### config.mk
export PLATFORM = ihp-sg13g2
export DESIGN_NAME = keypad_hex_entry_flat
export DESIGN_NICKNAME = d
export VERILOG_FILES = /design/src/rtl/keypad_hex_entry_if.sv /design/src/rtl/keypad_hex_entry.sv /design/src/flat_wrapper.sv
export SDC_FILE = /design/constraint.sdc
export NUM_CORES = 1
export LEC_CHECK = 0
export CORE_ASPECT_RATIO = 1.75
export CORE_MARGIN = 22
export CORE_UTILIZATION = 55
export CTS_BUF_LIST = sg13g2_buf_2
export CTS_CLUSTER_SIZE = 5
export DETAILED_ROUTE_END_ITERATION = 10
export DONT_BUFFER_PORTS = 1
export HOLD_SLACK_MARGIN = 0.02
export PLACE_DENSITY = 0.74
export SLEW_MARGIN = 20
export SYNTH_ARGS = -nofsm -noshare
export SYNTH_HDL_FRONTEND = slang
export SYNTH_SLANG_ARGS = --single-unit
### constraint.sdc
create_clock -name clk -period 2.8 [get_ports clk]
set_input_delay 0.28 -clock clk [delete_from_list [all_inputs] [get_ports clk]]
set_output_delay 0.28 -clock clk [all_outputs]
set_load 0.01 [all_outputs]
### src/rtl/keypad_hex_entry_if.sv
// keypad_hex_entry_if: keypad matrix lines, key events and entry register of the hex keypad front end
interface keypad_hex_entry_if;
    logic [3:0]  row;
    logic [3:0]  col;
    logic        clr;
    logic        key_valid;
    logic [3:0]  key_code;
    logic        key_down;
    logic [15:0] num;
    modport master (input col, clr, output row, key_valid, key_code, key_down, num);
    modport slave (output col, clr, input row, key_valid, key_code, key_down, num);
endinterface

### src/rtl/keypad_hex_entry.sv
// keypad_hex_entry: scans a 4x4 keypad, debounces whole frames and shifts accepted hex codes into num
module keypad_hex_entry #(
    parameter int SCAN_DIV = 2500,
    parameter int DEBOUNCE_FRAMES = 4
) (
    input  logic               clk,
    input  logic               rst,
    keypad_hex_entry_if.master bus
);
    localparam int CW = $clog2(SCAN_DIV);
    localparam logic [3:0] DF = 4'(DEBOUNCE_FRAMES);
    typedef enum logic {IDLE, HELD} state_t;
    typedef enum logic [1:0] {R_NONE, R_SINGLE, R_MULTI} kind_t;
    state_t        state, state_nx;
    kind_t         kind, prev_kind;
    logic [3:0]    col_s1, col_s2;
    logic [CW-1:0] cnt;
    logic [1:0]    r;
    logic [11:0]   acc;
    logic [15:0]   frame_bits;
    logic [4:0]    ones;
    logic [3:0]    code, prev_code, stable_cnt, stable_nx;
    logic          dwell_end, frame_end, accept, release_key;

    assign dwell_end = cnt == CW'(SCAN_DIV - 1);
    assign frame_end = dwell_end && r == 2'd3;
    assign bus.row = ~(4'b0001 << r);

    // two-flop synchroniser on the asynchronous column lines
    always_ff @(posedge clk or posedge rst)
        if (rst) {col_s2, col_s1} <= '0;
        else {col_s2, col_s1} <= {col_s1, bus.col};

    // row dwell counter, row index and shift-in of each row's pressed columns (row 0 ends in [3:0])
    always_ff @(posedge clk or posedge rst)
        if (rst) begin
            cnt <= '0;
            r <= '0;
            acc <= '0;
        end else begin
            cnt <= dwell_end ? '0 : cnt + 1'b1;
            if (dwell_end) begin
                r <= r + 2'd1;
                acc <= {~col_s2, acc[11:4]};
            end
        end

    // classify the frame from rows 0..2 plus the row-3 sample taken this cycle, and the next stable count
    always_comb begin
        frame_bits = {~col_s2, acc};
        ones = '0;
        code = '0;
        for (int i = 0; i < 16; i++)
            if (frame_bits[i]) begin
                ones = ones + 5'd1;
                code = 4'(i);
            end
        kind = ones == 5'd0 ? R_NONE : ones == 5'd1 ? R_SINGLE : R_MULTI;
        if (kind != R_SINGLE) code = '0;
        stable_nx = (stable_cnt != 4'd0 && kind == prev_kind && code == prev_code) ?
                    (stable_cnt == DF ? DF : stable_cnt + 4'd1) : 4'd1;
    end

    // previous frame result and its run length; a zero count marks "no frame since reset"
    always_ff @(posedge clk or posedge rst)
        if (rst) begin
            stable_cnt <= '0;
            prev_kind <= R_NONE;
            prev_code <= '0;
        end else if (frame_end) begin
            stable_cnt <= stable_nx;
            prev_kind <= kind;
            prev_code <= code;
        end

    // press/release state register
    always_ff @(posedge clk or posedge rst)
        if (rst) state <= IDLE;
        else state <= state_nx;

    // accept a debounced single key from IDLE; leave HELD only on a debounced release
    always_comb begin
        accept = frame_end && state == IDLE && kind == R_SINGLE && stable_nx == DF;
        release_key = frame_end && state == HELD && kind == R_NONE && stable_nx == DF;
        state_nx = accept ? HELD : release_key ? IDLE : state;
    end

    // key event outputs and entry register; clr overrides a coincident shift
    always_ff @(posedge clk or posedge rst)
        if (rst) begin
            bus.key_valid <= 1'b0;
            bus.key_code <= '0;
            bus.key_down <= 1'b0;
            bus.num <= '0;
        end else begin
            bus.key_valid <= accept;
            if (accept) bus.key_code <= code;
            bus.key_down <= accept | (bus.key_down & ~release_key);
            bus.num <= bus.clr ? '0 : accept ? {bus.num[11:0], code} : bus.num;
        end
endmodule
### src/flat_wrapper.sv
// flat-port wrapper written by rule: the top's interface ports become plain ports
module keypad_hex_entry_flat 
#(
    parameter int SCAN_DIV = 2500,
    parameter int DEBOUNCE_FRAMES = 4
)
  (clk, rst, bus_col, bus_clr, bus_row, bus_key_valid, bus_key_code, bus_key_down, bus_num);
  keypad_hex_entry_if bus_i ();
  input  logic clk;
  input  logic rst;
  input wire logic [$bits(bus_i.col)-1:0] bus_col;
  input wire logic [$bits(bus_i.clr)-1:0] bus_clr;
  output wire logic [$bits(bus_i.row)-1:0] bus_row;
  output wire logic [$bits(bus_i.key_valid)-1:0] bus_key_valid;
  output wire logic [$bits(bus_i.key_code)-1:0] bus_key_code;
  output wire logic [$bits(bus_i.key_down)-1:0] bus_key_down;
  output wire logic [$bits(bus_i.num)-1:0] bus_num;
  assign bus_i.col = bus_col;
  assign bus_i.clr = bus_clr;
  assign bus_row = bus_i.row;
  assign bus_key_valid = bus_i.key_valid;
  assign bus_key_code = bus_i.key_code;
  assign bus_key_down = bus_i.key_down;
  assign bus_num = bus_i.num;
  keypad_hex_entry #(.SCAN_DIV(SCAN_DIV), .DEBOUNCE_FRAMES(DEBOUNCE_FRAMES)) u_core (.clk(clk), .rst(rst), .bus(bus_i));
endmodule
==> out/qor.yml <==
die:
  io_pins: 33
  dieArea_um2: 25600
  fp.dieW_um: 130.8
  taps: 0
  chipHeight_um: 195.8
  fp-row-count: 39
  core_area_um2: 12740
  start_util_pct: 56.87
drt:
  drc: 0
  routed_wl_um: 12440
  wl_per_cell_um: 24.50
  drt_first_pass_iters: 4
  drt_iter0_markers: 260
  drtAntennaViolNets: 0
  vias: 3275
  vias_per_cell: 6.447
sta:
  slew_headroom_pct: 86.28
  drv_fanout: 1
  fin_crit_ns: 2.682
  post-route-period-util_pct: 95.79
  hold_viol_final: 0
  tightest_slew_ns: 0.3441
  clock_skew_ns: 0.01800
  setup_violations: 0
  layout_setup_ws_ns: 0.1178
  fmax_mhz: 372.8
  slew_violations: 0
placed_design:
  portBuffers: 0
  hpwl_um: 9607
  dp_cells: 457
  pre_cts_ws_ns: 0.01946
  postPlaceCellArea_um2: 7154
  place.gp.congestion: 0.5200
logic_synthesis:
  synth.net_count: 464
  synth_seq_cells: 67
  synth_commonest_cells: "dfrbpq_1 (67), nand2_1 (47), o21ai_1 (43)"
  netlist_area_um2: 7243
  synth_most_common_cell: "dfrbpq_1"
  synth_top_area_share_pct: 45.32
  yosysTopAreaCell: "dfrbpq_1"
  yosys_most_used_dff: "dfrbpq_1"
  syn_inst: 457
  synth_cell_types: 32
  seq_area_frac_synth_pct: 45.32
  ys_top_cells_by_area: "dfrbpq_1 (45%), mux2_1 (6.5%), xnor2_1 (5.4%), o21ai_1 (5.4%), nand2_1 (4.7%)"
  synth_warnings: 1
  syn_area_per_cell_um2: 15.85
power:
  vdd_drop_max_uv: 4667
  p_int_mw: 1.439
  p_clk_share_pct: 20.5
  power_frac_comb_pct: 4.0
  p_seq_share_pct: 75.5
  switchingPower_uw: 261.1
  switching_share_pct: 15.35
  cellLeakagePower_nw: 354.0
  cellPowerDensity_nw_per_um2: 222.7
global_routing:
  grt_pass1_wl_um: 20030
  grt_pass1_vias: 3077
  antenna_found_initial: 0
  grt_remaining_overflow: 0
  grtUsageTotal_pct: 6.867
  grt_max_degree: 21
status:
  status: "finished with violations"
  violations: "max-fanout violations"
critical_path:
  reg2reg_depth: 16
  critical_path_class: "reg2reg"
  critPathMostFrequentCell: "nand4_1"
  reg2reg_setup_slack_ns: 0.12
  cp_top_family: "simple AND/OR/NAND/NOR gates"
  critical_path_arrival_ns: 2.89
  critical_path_buf_inv_count: 3
  crit_start: "u_core.acc[1]"
  slowest_stage: "or4_1"
  crit_path_start_kind: "flop"
  path_cells: "xor2_1 -> xnor2_1 -> buf_2 -> buf_2 -> mux2_1 -> or4_1 -> nand4_1 -> nand4_1 -> o21ai_1 -> nand3b_1 -> and3_1 -> mux2_2 -> nand4_1 -> nor2b_2 -> buf_8 -> mux2_1"
  rr_startpoint: "u_core.acc[1]"
  worst_ep_required_time_ns: 3.01
  worstPathMaxFanout: 8
  max_stage_delay_ns: 0.26
  rr_endpoint: "u_core.bus.num[9]"
  worst_setup_path_end_kind: "flop"
clocking:
  clock_latency_ns: 0.33
  clock-sinks: 67
  numCtsBuffers: 17
  htree_levels: 4
  cts_tree: "done"
  root_buffer: "buf_2"
  clockBufferDepth: 2
  clk_pin_slew_worst_paths_ns: 0.07
job:
  cap_violations: 0
layout:
  drive_above_1_share_pct: 7.283
  fin_nets: 504
  n_antenna_cell: 0
  fin_area_um2: 7637
  postLayoutCoreUtil_pct: 59.96
  instances_no_fill: 508
  area_growth_pct: 5.436
min_path:
  holdCritPathClass: "in2reg"
  hold_start: "bus_clr"
  hold_end: "u_core.bus.num[2]"
  holdPathStages: 2
## layer usage
layer | global-route usage (%) | up-vias | wire [µm]
Metal1 | - | 1694 | -
Metal2 | 19.90 | 1465 | 7183
Metal3 | 8.658 | 116 | 4489
Metal4 | 0.3968 | 0 | 771
Metal5 | 0 | - | 0
## worst max-delay path by stage
stage	to	slack [ns]	cells past startpoint
floorplan	u_core.bus.num[10]	0.20	16
global placement	u_core.bus.key_code[1]	0.07	14
detailed placement	u_core.bus.num[15]	0.02	15
CTS	u_core.bus.num[9]	0.03	16
global route	u_core.bus.num[15]	-0.01	17
finish	u_core.bus.num[9]	0.12	16
## per-stage QoR
| stage | total power [mW] | hold WS (ns) | TNS (ns) |
|---|---|---|---|
| after floorplan | 1.356 | 0.1836 | 0 |
| after global placement | 1.365 | 0.1855 | 0 |
| after detailed placement | 1.366 | 0.1891 | 0 |
| after CTS | 1.709 | 0.08057 | 0 |
| after global routing | 1.756 | 0.07060 | -0.1043 |
| final | 1.701 | 0.1071 | 0 |
## cell families (layout without fill, tap and decap cells)
kind of cell | Yosys count | in the layout | share of synthesized area [%]
xor+xnor | 35 | 35 | 7.014
buf+inv | 56 | 107 | 6.438
mux | 26 | 26 | 6.513
simple gates | 191 | 191 | 23.37
flops | 67 | 67 | 45.32
compound gates | 82 | 82 | 11.35
## cell type report
| type | count | area (µm²) |
|---|---|---|
| Clock buffer | 17 | 154.2 |
| Clock inverter | 13 | 70.76 |
| Fill cell | 677 | 5100 |
| Inverter | 18 | 97.98 |
| Multi-Input combinational cell | 334 | 3500 |
| Sequential cell | 67 | 3286 |
| Timing Repair Buffer | 59 | 528.0 |
## worst reg2reg max path: cells and delay by family (launching register included)
kind | cells | stage delay (ns)
AND/OR/NAND/NOR | 7 | 1.15
buffers and inverters | 3 | 0.35
flip-flops | 1 | 0.22
multiplexers | 3 | 0.49
AO/OA/AOI/OAI | 1 | 0.14
XOR/XNOR | 2 | 0.22
## placed cells by master (no fill, tap or decap), types with 2 or more instances in the layout
cell            n
a21o_1         10
a21oi_1        20
a21oi_2         2
a221oi_1        5
a22oi_1         2
and2_1         10
and3_1          2
and4_1          3
buf_1          44
buf_2          25
buf_8           3
dfrbpq_1       65
dfrbpq_2        2
dlygate4sd3_1   4
inv_1          31
mux2_1         25
nand2_1        47
nand2b_1       10
nand3_1        17
nand3b_1        3
nand4_1        13
nor2_1         29
nor2b_1        20
nor3_1         17
nor4_1          7
o21ai_1        43
or2_1           7
xnor2_1        27
xor2_1          8
## registers in the layout (all words and copies together) (netlist names)
name                  count
u_core.r                  2
u_core.acc               12
u_core.bus.key_down       1
u_core.bus.key_valid      1
u_core.stable_cnt         4
u_core.prev_code          4
u_core.col_s1             4
u_core.state              1
u_core.bus.num           16
u_core.col_s2             4
u_core.cnt               12
u_core.prev_kind          2
u_core.bus.key_code       4
## power by group through the flow
stage | clock network, mW | logic, mW | registers [mW]
finish | 0.349 | 0.0681 | 1.28
global route | 0.400 | 0.0752 | 1.28
CTS | 0.362 | 0.0646 | 1.28
detailed placement | 0 | 0.0611 | 1.31
global placement | 0 | 0.0595 | 1.31
floorplan | 0 | 0.0517 | 1.30
## timing repair
| item | CTS | global route |
|---|---|---|
| setup buffers | 1 | 16 |
| endpoints found under the hold margin | 4 | 0 |
| resized for setup | 0 | 17 |
| pin swaps | 1 | 18 |
| hold buffers | 4 | 0 |
| endpoints found under the setup margin | 15 | 24 |
(Power assumes the default switching activity.)
